--- src/rtl/piso_serializer.sv ---
// Parallel-in/serial-out transmitter with a one-word hold buffer for gapless frames.
// Optional build macro PARITY_EN appends an even-parity bit after the data bits of each frame.
//
// state     | meaning
// ----------+------------------------------------------------------------
// ST_IDLE   | no frame on the line, data_out at IDLE_LEVEL
// ST_SHIFT  | data bits of a frame on data_out, bit_cnt tracks position
// ST_PARITY | parity bit on data_out (PARITY_EN builds only)
module piso_serializer #(
    parameter int WIDTH      = 4,
    parameter bit MSB_FIRST  = 1'b1,
    parameter bit IDLE_LEVEL = 1'b0
) (
    input  logic             clk,
    input  logic             rst,
    input  logic [WIDTH-1:0] word_in,
    input  logic             word_valid,
    output logic             word_ready,
    output logic             data_out,
    output logic             busy,
    output logic             done
);

    localparam int CNT_W = $clog2(WIDTH);
    localparam logic [CNT_W-1:0] CNT_LAST = CNT_W'(WIDTH - 1);
    localparam logic [CNT_W-1:0] CNT_PENULT = CNT_W'(WIDTH - 2);

`ifdef PARITY_EN
    localparam int ST_W = 2;
    localparam logic [ST_W-1:0] ST_PARITY = 2'd2;
`else
    localparam int ST_W = 1;
`endif
    localparam logic [ST_W-1:0] ST_IDLE  = ST_W'(0);
    localparam logic [ST_W-1:0] ST_SHIFT = ST_W'(1);

    logic [ST_W-1:0]  state_q, state_d;
    logic [WIDTH-1:0] shift_q, shift_d;
    logic [CNT_W-1:0] bit_cnt_q, bit_cnt_d;
    logic [WIDTH-1:0] hold_q, hold_d;
    logic             hold_full_q, hold_full_d;
    logic             data_q, data_d;
    logic             busy_q, busy_d;
    logic             done_q, done_d;
    logic             ready_en_q, ready_en_d;
`ifdef PARITY_EN
    logic             parity_q, parity_d;
`endif

    logic             xfer;
    logic             load;
    logic             end_frame;
    logic [WIDTH-1:0] load_word;

    function automatic logic first_bit(input logic [WIDTH-1:0] w);
        return MSB_FIRST ? w[WIDTH-1] : w[0];
    endfunction

    // Shifter keeps the not-yet-sent bits aligned so the next bit is always at the send end.
    function automatic logic [WIDTH-1:0] advance(input logic [WIDTH-1:0] w);
        return MSB_FIRST ? (w << 1) : (w >> 1);
    endfunction

    // Ready is held off for the first clock after reset release.
    assign word_ready = ready_en_q && !hold_full_q;
    assign xfer       = word_valid && word_ready;

    assign data_out = data_q;
    assign busy     = busy_q;
    assign done     = done_q;

    always_comb begin
        state_d     = state_q;
        shift_d     = shift_q;
        bit_cnt_d   = bit_cnt_q;
        hold_d      = hold_q;
        hold_full_d = hold_full_q;
        data_d      = data_q;
        busy_d      = busy_q;
        done_d      = done_q;
        ready_en_d  = 1'b1;
`ifdef PARITY_EN
        parity_d    = parity_q;
`endif
        load      = 1'b0;
        end_frame = 1'b0;
        load_word = word_in;

        case (state_q)
            ST_IDLE: begin
                if (xfer) begin
                    load = 1'b1;
                end
            end
            ST_SHIFT: begin
                if (bit_cnt_q == CNT_LAST) begin
`ifdef PARITY_EN
                    state_d = ST_PARITY;
                    data_d  = parity_q;
                    done_d  = 1'b1;
                    if (xfer) begin
                        hold_d      = word_in;
                        hold_full_d = 1'b1;
                    end
`else
                    end_frame = 1'b1;
`endif
                end else begin
                    data_d    = first_bit(shift_q);
                    shift_d   = advance(shift_q);
                    bit_cnt_d = bit_cnt_q + CNT_W'(1);
`ifdef PARITY_EN
                    done_d    = 1'b0;
`else
                    done_d    = (bit_cnt_q == CNT_PENULT);
`endif
                    if (xfer) begin
                        hold_d      = word_in;
                        hold_full_d = 1'b1;
                    end
                end
            end
`ifdef PARITY_EN
            ST_PARITY: begin
                end_frame = 1'b1;
            end
`endif
            default: begin
                state_d = ST_IDLE;
            end
        endcase

        // Hold takes priority at the frame boundary; a same-edge transfer refills it.
        if (end_frame) begin
            if (hold_full_q) begin
                load        = 1'b1;
                load_word   = hold_q;
                hold_full_d = xfer;
                if (xfer) begin
                    hold_d = word_in;
                end
            end else if (xfer) begin
                load = 1'b1;
            end else begin
                state_d = ST_IDLE;
                data_d  = IDLE_LEVEL;
                busy_d  = 1'b0;
                done_d  = 1'b0;
            end
        end

        if (load) begin
            state_d   = ST_SHIFT;
            data_d    = first_bit(load_word);
            shift_d   = advance(load_word);
            bit_cnt_d = '0;
            busy_d    = 1'b1;
            done_d    = 1'b0;
`ifdef PARITY_EN
            parity_d  = ^load_word;
`endif
        end
    end

    always_ff @(posedge clk or posedge rst) begin
        if (rst) begin
            state_q     <= ST_IDLE;
            shift_q     <= '0;
            bit_cnt_q   <= '0;
            hold_q      <= '0;
            hold_full_q <= 1'b0;
            data_q      <= IDLE_LEVEL;
            busy_q      <= 1'b0;
            done_q      <= 1'b0;
            ready_en_q  <= 1'b0;
`ifdef PARITY_EN
            parity_q    <= 1'b0;
`endif
        end else begin
            state_q     <= state_d;
            shift_q     <= shift_d;
            bit_cnt_q   <= bit_cnt_d;
            hold_q      <= hold_d;
            hold_full_q <= hold_full_d;
            data_q      <= data_d;
            busy_q      <= busy_d;
            done_q      <= done_d;
            ready_en_q  <= ready_en_d;
`ifdef PARITY_EN
            parity_q    <= parity_d;
`endif
        end
    end

endmodule

--- config.mk ---
export PLATFORM = ihp-sg13g2
export DESIGN_NAME = piso_serializer
export DESIGN_NICKNAME = d
export VERILOG_FILES = /design/src/rtl/piso_serializer.sv
export SDC_FILE = /design/constraint.sdc
export NUM_CORES = 1
export LEC_CHECK = 0
export ABC_AREA = 1
export BUFFER_PORTS_ARGS = -buffer_cell sg13g2_buf_2
export CAP_MARGIN = 15
export CORE_MARGIN = 20
export CORE_UTILIZATION = 24
export CTS_CLUSTER_SIZE = 5
export DETAILED_ROUTE_END_ITERATION = 6
export GPL_TIMING_DRIVEN = 0
export HOLD_SLACK_MARGIN = 0.08
export PLACE_DENSITY_LB_ADDON = 0.3
export SYNTH_ARGS = -nofsm -noshare
export SYNTH_HDL_FRONTEND = slang
export SYNTH_SLANG_ARGS = --single-unit
export TNS_END_PERCENT = 10
--- constraint.sdc ---
create_clock -name clk -period 0.95 [get_ports clk]
set_input_delay 0.1425 -clock clk [delete_from_list [all_inputs] [get_ports clk]]
set_output_delay 0.1425 -clock clk [all_outputs]
set_load 0.02 [all_outputs]
==> results.sh, run 1 <==
export IMPL_path_depth=7
export IMPL_postRouteAntennaNets=0
export IMPL_crit_family="simple AND/OR/NAND/NOR gates"
export IMPL_power_total_mw=2.07
export IMPL_hold_viol_final=0
export IMPL_hpwl_mm=1.48
export IMPL_required_ps=1020
export IMPL_crit_start="bit_cnt_q[0]$_DFFE_PP0P_"
export IMPL_crit_slowest_cell="dfrbpq_1"
export IMPL_final_cells=104
export IMPL_dieHeight_um=112
export IMPL_rsz0062_at_grt="yes"
export IMPL_synth_area_sq_um=1240
export IMPL_ys_seq_area_share_pct=55.5
export IMPL_endpoint_kind="flip-flop"
export IMPL_syn_inst=84
export IMPL_utilization_pct=29.3
export IMPL_clock_sinks=14
export IMPL_worst_path_largest_cell_delay_ps=230
export IMPL_arrival_ps=950
export IMPL_leakage_nw=217
export IMPL_grt_overflow=0
export IMPL_place_inst=97
export IMPL_routed_via_count=555
export IMPL_synth_distinct_cells=16
export IMPL_drv_slew=0
export IMPL_status="complete, no violations"
export IMPL_first_pass_iters=2
export IMPL_cts_tree="done"
export IMPL_cts_root_buf="buf_4"
export IMPL_synth_largest_area_cell="dfrbpq_1"
export IMPL_grt_pass1_wl_mm=3.36
export IMPL_nets=113
export IMPL_postLayoutCellArea_sq_um=1430
export IMPL_startpoint_type="flip-flop"
export IMPL_path_cells="nand2_2 > nand2_2 > buf_2 > nand2_2 > inv_2 > nand2_1 > nand2_1"
export IMPL_portBuffers=10
export IMPL_wirelength_mm=1.95
export IMPL_cap_violations=0
export IMPL_layout_min_cycle_time_ps=886
export IMPL_synth_seq_cells=14
export IMPL_grt_start_max_net_pins=9
export IMPL_syn_to_final_growth_pct=15.4
export IMPL_worstPathMaxFanout=6
export IMPL_critPathKind="flip-flop to flip-flop"
export IMPL_postCtsHoldBufs=0
export IMPL_min_from="word_in[3]"
export IMPL_numCtsBuffers=3
export IMPL_clockBufferDepth=2
export IMPL_track_usage_pct=2.54
export IMPL_place_congestion=0.479
export IMPL_vdd_drop_max_mv=12.3
export IMPL_critical_path_buf_inv_count=2
export IMPL_die_area_sq_um=12500
export IMPL_grt_antenna_before_repair=0
export IMPL_drive_gt1_share_pct=22.1
export IMPL_coreArea_sq_um=4870
export IMPL_nWellTaps=0
export IMPL_hold_depth=3
export IMPL_pwr_density_cell_nw_per_um2=1450
export IMPL_grt_pass1_vias=583
export IMPL_synthesis_nets=91
export IMPL_rr_startpoint="bit_cnt_q[0]$_DFFE_PP0P_"
export IMPL_initial_core_util_pct=25.4
export IMPL_yosysWarnings=1
export IMPL_yosysTopAreaCellShare_pct=55.5
export IMPL_fin_crit_sh_pct=93.2
export IMPL_hp_class="input port to flip-flop"
export IMPL_drv_fanout=0
export IMPL_h_tree_depth=1
export IMPL_die_w_um=112
export IMPL_cp_common_cell="nand2_2"
export IMPL_max_freq_mhz=1130
export IMPL_drc_errors=0
export IMPL_avgSynthCellArea_sq_um=14.7
export IMPL_top_level_ports=11
export IMPL_dpl_cell_area_sq_um=1350
export IMPL_worst_pin_slew_ps=247
export IMPL_synthTopCellsByArea="dfrbpq_1, nand2_1, o21ai_1, inv_1, nand2_2"
export IMPL_relSlewSlack_pct=90.2
export IMPL_skew_ps=0.543
export IMPL_routedWlPerCell_um=18.8
export IMPL_via_per_inst=5.34
export IMPL_rows=18
export IMPL_drtIter0Drc=26
export IMPL_setup_viol=0
export IMPL_insertion_delay_ps=180
export IMPL_antenna_cells=0
export IMPL_rr_worst_depth=7
export IMPL_clkSlewWorstSetupHoldPaths_ps=50
-- power by group --
group,internal [mW],total (mW),switching (mW)
clock network,0.117,0.244,0.127
registers,1.14,1.24,0.102
logic,0.242,0.583,0.341
-- worst register-to-register path, stage by stage (launching register included) --
cell	delay [ps]
dfrbpq_1	230
nand2_2	90
nand2_2	70
buf_2	110
nand2_2	90
inv_2	70
nand2_1	70
nand2_1	40
-- synthesized netlist by cell type, drive strengths merged --
| master | number |
|---|---|
| nor2 | 3 |
| nor3 | 2 |
| nand2b | 2 |
| nand2 | 30 |
| o21ai | 10 |
| a22oi | 1 |
| nor2b | 3 |
| a21oi | 1 |
| nand3 | 3 |
| dfrbpq | 14 |
| tiehi | 1 |
| inv | 14 |
-- state kept, by name (all words and copies together), names as in the netlist --
register / count
data_out: 1
bit_cnt_q: 2
hold_q: 4
hold_full_q: 1
busy: 1
done: 1
shift_q: 3
ready_en_q: 1
-- routing by layer --
metal	wire length [um]	up-vias	GRT usage (%)
Metal5	0	-	0
Metal4	29	0	0
Metal3	933	5	4.30
Metal2	990	239	6.08
Metal1	-	311	-
-- metrics by stage --
step | setup WS (ps) | hold WS (ps) | setup TNS [ps]
finish | 64.3 | 156 | 0
global route | -30.2 | 155 | -36.8
CTS | 7.61 | 155 | 0
detailed placement | -12.4 | 282 | -40.9
global placement | 33.0 | 280 | 0
floorplan | 110 | 267 | 0
-- cells by family (layout without fill, tap and decap cells) --
logic type | count (synthesis) | count (layout) | synth area share [%]
compound gates | 12 | 12 | 8.95
simple gates | 43 | 43 | 28.2
flops | 14 | 14 | 55.5
buf+inv | 14 | 34 | 6.75
other cells | 1 | 1 | 0.587
-- final cells by class --
cell class / count / area (sq um)
Clock buffer: 3 / 43.5
Fill cell: 348 / 3440
Timing Repair Buffer: 17 / 145
Multi-Input combinational cell: 55 / 459
Sequential cell: 14 / 688
Tie cell: 1 / 7.26
Inverter: 14 / 83.5
-- what timing repair did --
item	4_1_cts	5_1_grt
pin swaps	1	1
setup endpoints to repair	5	9
setup buffers	2	2
resized for setup	0	3
-- worst paths after layout --
path | end | slack, ps
min reg2reg | hold_q[2]$_DFF_PP0_ | 300
max | data_out$_DFF_PP0_ | 60
max reg2reg | data_out$_DFF_PP0_ | 60
min in group asynchronous | busy$_DFFE_PP0P_ | 380
min | hold_q[3]$_DFF_PP0_ | 160
max in group asynchronous | hold_q[2]$_DFF_PP0_ | 490
-- cells in the final DEF, fill, tap and decap left out, types with 3 or more instances in the layout --
| cell | instances |
|---|---|
| buf_2 | 12 |
| buf_1 | 5 |
| nor2b_1 | 3 |
| nand2_2 | 4 |
| inv_1 | 12 |
| nand2_1 | 26 |
| buf_4 | 3 |
| nand3_1 | 3 |
| dfrbpq_1 | 13 |
| o21ai_1 | 10 |
(Power assumes the default switching activity.)
==> run 2, diff against run 1 <==
==> constraint.sdc (replaced) <==
create_clock -name clk -period 1 [get_ports clk]
set_input_delay 0.15 -clock clk [delete_from_list [all_inputs] [get_ports clk]]
set_output_delay 0.15 -clock clk [all_outputs]
set_load 0.02 [all_outputs]
==> results.sh, run 2 (synthesized netlist as in run 1, its figures left out) <==
export IMPL_max_freq_mhz=1130
export IMPL_final_common_cell="nand2_1"
export IMPL_reg_top3="hold_q (4), shift_q (3), bit_cnt_q (2)"
export IMPL_grt_antenna_before_repair=0
export IMPL_die_area_sq_um=12500
export IMPL_first_pass_iters=2
export IMPL_postRouteAntennaNets=0
export IMPL_drv_slew=0
export IMPL_critPathKind="flip-flop to flip-flop"
export IMPL_final_setup_tns_ps=0
export IMPL_required_ps=1050
export IMPL_drc_errors=0
export IMPL_drv_fanout=0
export IMPL_relSlewSlack_pct=90.3
export IMPL_track_usage_pct=2.52
export IMPL_rows=18
export IMPL_grt_pass1_wl_mm=3.31
export IMPL_grt_overflow=0
export IMPL_pwr_density_cell_nw_per_um2=1370
export IMPL_insertion_delay_ps=180
export IMPL_clockBufferDepth=2
export IMPL_nWellTaps=0
export IMPL_grt_start_max_net_pins=9
export IMPL_clkSlewWorstSetupHoldPaths_ps=50
export IMPL_top_level_ports=11
export IMPL_clock_sinks=14
export IMPL_cap_violations=0
export IMPL_setup_viol=0
export IMPL_postCtsHoldBufs=0
export IMPL_hp_class="input port to flip-flop"
export IMPL_die_w_um=112
export IMPL_antenna_cells=0
export IMPL_h_tree_depth=1
export IMPL_worst_pin_slew_ps=242
export IMPL_status="complete, no violations"
export IMPL_final_cell_mix="nand2_1, dfrbpq_1, inv_1, o21ai_1, buf_2"
export IMPL_routedWlPerCell_um=18.5
export IMPL_hold_viol_final=0
export IMPL_layout_min_cycle_time_ps=887
export IMPL_top_register="hold_q"
export IMPL_hpwl_mm=1.48
export IMPL_drtIter0Drc=16
export IMPL_routed_via_count=553
export IMPL_endpoint_kind="flip-flop"
export IMPL_nets=114
export IMPL_initial_core_util_pct=25.4
export IMPL_skew_ps=1.35
export IMPL_leakage_nw=218
export IMPL_place_congestion=0.479
export IMPL_via_per_inst=5.27
export IMPL_worstPathMaxFanout=8
export IMPL_wirelength_mm=1.95
export IMPL_dieHeight_um=112
export IMPL_drive_gt1_share_pct=20.0
export IMPL_coreArea_sq_um=4870
export IMPL_fin_crit_sh_pct=88.7
export IMPL_cts_root_buf="buf_4"
export IMPL_grt_pass1_vias=577
export IMPL_vdd_drop_max_mv=6.37
export IMPL_startpoint_type="flip-flop"
export IMPL_postLayoutCellArea_sq_um=1430
export IMPL_numCtsBuffers=3
export IMPL_r2r_slack_ps=110
export IMPL_cts_tree="done"
export IMPL_dpl_cell_area_sq_um=1350
export IMPL_n_fill_cell=343
export IMPL_portBuffers=10
export IMPL_arrival_ps=940
export IMPL_syn_to_final_growth_pct=15.7
export IMPL_largest_register_ffs=4
[run 2: worst max-delay path: stages, from the launching register on]
cell	delay (ps)
dfrbpq_1	220
nand2_2	80
nand2_2	80
inv_4	40
nand2_2	40
buf_1	160
nand2_1	80
o21ai_1	50
[run 2: final timing paths]
path                                           from                   to  cells past startpoint
max                        bit_cnt_q[0]$_DFFE_PP0P_  hold_q[0]$_DFF_PP0_                      7
min                                      word_in[3]  hold_q[3]$_DFF_PP0_                      3
max reg2reg                bit_cnt_q[0]$_DFFE_PP0P_  hold_q[0]$_DFF_PP0_                      7
min reg2reg                     hold_q[3]$_DFF_PP0_  hold_q[3]$_DFF_PP0_                      2
max in group asynchronous                       rst  hold_q[3]$_DFF_PP0_                      3
min in group asynchronous                       rst   data_out$_DFF_PP0_                      3
[run 2: through the flow]
| stage | utilization (%) | cells | hold WS [ps] | setup slack (ps) | total power [mW] |
|---|---|---|---|---|---|
| after floorplan | - | 84 | 268 | 160 | 1.56 |
| after global placement | 27.3 | 94 | 280 | 83.0 | 1.70 |
| after detailed placement | 27.7 | 97 | 282 | 37.6 | 1.71 |
| after CTS | 28.6 | 100 | 162 | 15.3 | 1.94 |
| after global routing | 29.4 | 105 | 163 | -1.67 | 2.10 |
| final | 29.4 | 105 | 165 | 113 | 1.96 |
[run 2: area by class of cell]
class | count | area, sq um | share of cell area, %
clock buffer | 3 | 43.5 | 3.05
inverter | 14 | 83.5 | 5.84
multi-input combinational | 55 | 459 | 32.1
sequential | 14 | 688 | 48.1
tie | 1 | 7.26 | 0.508
timing repair buffer | 18 | 149 | 10.4
[run 2: metal layers]
layer | wire length [um] | global-route usage, % | share of wire, % | vias to the layer above
Metal5 | 0 | 0 | 0 | -
Metal4 | 31 | 0 | 1.6 | 0
Metal3 | 938 | 4.30 | 48 | 5
Metal2 | 977 | 5.97 | 50 | 236
Metal1 | - | - | - | 312
[run 2: report_power, final]
part,switching [mW],internal [mW]
clock,0.118,0.111
sequential,0.0953,1.08
combinational,0.326,0.230
total,0.539,1.42
[run 2: what timing repair did]
item                       4_1_cts  5_1_grt
setup endpoints to repair        0        9
gates resized for setup          0        1
setup buffers                    0        5
hold endpoints to repair         0        0
==> run 3, diff against run 2 <==
--- a/config.mk
+++ b/config.mk
@@ -5,7 +5,6 @@
 export SDC_FILE = /design/constraint.sdc
 export NUM_CORES = 1
 export LEC_CHECK = 0
-export ABC_AREA = 1
 export BUFFER_PORTS_ARGS = -buffer_cell sg13g2_buf_2
 export CAP_MARGIN = 15
 export CORE_MARGIN = 20
==> results.sh, run 3 <==
export IMPL_worst_hold_slack_ps=176
export IMPL_grt_pass1_wl_mm=3.16
export IMPL_leakage_nw=218
export IMPL_worst_pin_slew_ps=221
export IMPL_dieHeight_um=111
export IMPL_routed_via_count=498
export IMPL_final_cells=83
export IMPL_r2r_slack_ps=50
export IMPL_synthTopCellsByArea="dfrbpq_1, mux2_1, a22oi_1, mux2_2, nand2_1"
export IMPL_cp_endpoint="hold_q[0]$_DFF_PP0_"
export IMPL_critPathKind="flip-flop to flip-flop"
export IMPL_insertion_delay_ps=170
export IMPL_yosysTopAreaCellShare_pct=56.0
export IMPL_status="complete, no violations"
export IMPL_rsz0062_at_grt="yes"
export IMPL_place_congestion=0.479
export IMPL_hp_class="input port to flip-flop"
export IMPL_synth_distinct_cells=17
export IMPL_initial_core_util_pct=25.3
export IMPL_syn_to_final_growth_pct=17.2
export IMPL_rr_startpoint="busy$_DFFE_PP0P_"
export IMPL_pwr_density_cell_nw_per_um2=1460
export IMPL_drive_gt1_share_pct=28.9
export IMPL_layout_min_cycle_time_ps=947
export IMPL_nets=92
export IMPL_die_area_sq_um=12400
export IMPL_hpwl_mm=1.49
export IMPL_rows=18
export IMPL_worstPathMaxFanout=8
export IMPL_cap_violations=0
export IMPL_skew_ps=0.337
export IMPL_reg_top3="hold_q (4), shift_q (3), bit_cnt_q (2)"
export IMPL_drc_errors=0
export IMPL_portBuffers=10
export IMPL_setup_viol=0
export IMPL_startpoint_type="flip-flop"
export IMPL_utilization_pct=29.7
export IMPL_drtIter0Drc=26
export IMPL_grt_pass1_vias=562
export IMPL_synth_largest_area_cell="dfrbpq_1"
export IMPL_synth_area_sq_um=1220
export IMPL_power_total_mw=2.10
export IMPL_final_setup_tns_ps=0
export IMPL_place_inst=77
export IMPL_grt_start_max_net_pins=9
export IMPL_hold_viol_final=0
export IMPL_clkSlewWorstSetupHoldPaths_ps=50
export IMPL_avgSynthCellArea_sq_um=19.1
export IMPL_final_common_cell="dfrbpq_1"
export IMPL_numCtsBuffers=3
export IMPL_nWellTaps=0
export IMPL_synth_seq_cells=14
export IMPL_antenna_cells=0
export IMPL_max_freq_mhz=1060
export IMPL_n_fill_cell=337
export IMPL_wirelength_mm=1.90
export IMPL_cts_root_buf="buf_4"
export IMPL_drv_fanout=0
export IMPL_reg2reg_to="hold_q[0]$_DFF_PP0_"
export IMPL_vdd_drop_max_mv=4.66
export IMPL_rr_worst_depth=6
export IMPL_routedWlPerCell_um=22.9
export IMPL_synth_flop_cell="dfrbpq_1"
export IMPL_top_register="hold_q"
export IMPL_grt_overflow=0
export IMPL_drv_slew=0
export IMPL_via_per_inst=6.00
export IMPL_track_usage_pct=2.37
export IMPL_required_ps=1060
export IMPL_endpoint_kind="flip-flop"
export IMPL_synthTopCellsByCount="dfrbpq_1, inv_1, a22oi_1, nand2_1, mux2_1"
export IMPL_crit_start="busy$_DFFE_PP0P_"
export IMPL_grt_antenna_before_repair=0
export IMPL_clock_sinks=14
export IMPL_largest_register_ffs=4
export IMPL_yosysMostFrequentCell="dfrbpq_1"
export IMPL_ys_seq_area_share_pct=56.0
export IMPL_synthesis_nets=71
export IMPL_syn_inst=64
export IMPL_die_w_um=111
export IMPL_first_pass_iters=4
export IMPL_h_tree_depth=1
export IMPL_yosysWarnings=1
export IMPL_clockBufferDepth=2
export IMPL_top_level_ports=11
export IMPL_postRouteAntennaNets=0
export IMPL_postCtsHoldBufs=0
export IMPL_final_cell_mix="dfrbpq_1, buf_2, inv_1, a22oi_1, nand2_1"
export IMPL_cts_tree="done"
export IMPL_relSlewSlack_pct=91.2
export IMPL_arrival_ps=1000
export IMPL_coreArea_sq_um=4830
export IMPL_fin_crit_sh_pct=94.7
## run 3: repair_timing
item,4_1_cts,5_1_grt
setup endpoints to repair,9,5
setup buffers,2,1
resized for setup,3,1
pin swaps,2,2
## run 3: metal layers
metal / up-vias / track usage [%] / routed length, um
Metal1: 267 / - / -
Metal2: 229 / 5.03 / 864
Metal3: 2 / 4.48 / 1030
Metal4: 0 / 0 / 6
Metal5: - / 0 / 0
## run 3: cell type report
class,count,area [sq um],share of cell area (%)
timing repair buffer,16,160,11.1
multi-input combinational,40,468,32.6
buffer,1,23.6,1.64
inverter,8,45.4,3.16
tie,1,7.26,0.506
clock buffer,3,43.5,3.03
sequential,14,688,47.9
## run 3: through the flow
stage | instance area (sq um) | worst slack [ps]
floorplan | 1220 | 25.4
global placement | 1320 | -80.2
detailed placement | 1340 | -121
CTS | 1430 | 23.4
global route | 1440 | -11.9
finish | 1440 | 53.4
## run 3: cells by family (layout without fill, tap and decap cells)
group                  after synthesis  count (layout)  synth area share [%]
AOI/OAI and AO/OA                   11              11                  9.46
buffers and inverters                9              28                  5.48
DFF                                 14              14                  56.0
muxes                                9               9                  13.8
other                                1               1                 0.593
and+or+nand+nor                     20              20                  14.7
## run 3: where the power goes
group	switching [mW]	internal [mW]
Clock	0.111	0.111
Sequential	0.116	1.11
Combinational	0.308	0.339
## run 3: worst max-delay path, cell delays in order (launching register included)
cell and delay [ps]:
dfrbpq_2 210, buf_8 80, buf_2 110, inv_2 50, nor3_2 110, buf_8 110
mux2_1 160
## run 3: how the worst min path moves through the flow
stage | startpoint | endpoint | slack [ps] | cells past startpoint
global route | word_in[1] | hold_q[1]$_DFF_PP0_ | 170 | 2
finish | word_in[1] | hold_q[1]$_DFF_PP0_ | 180 | 2
floorplan | word_in[0] | hold_q[0]$_DFF_PP0_ | 280 | 1
global placement | hold_q[3]$_DFF_PP0_ | hold_q[3]$_DFF_PP0_ | 310 | 1
detailed placement | hold_q[1]$_DFF_PP0_ | hold_q[1]$_DFF_PP0_ | 310 | 1
CTS | word_in[1] | hold_q[1]$_DFF_PP0_ | 170 | 2
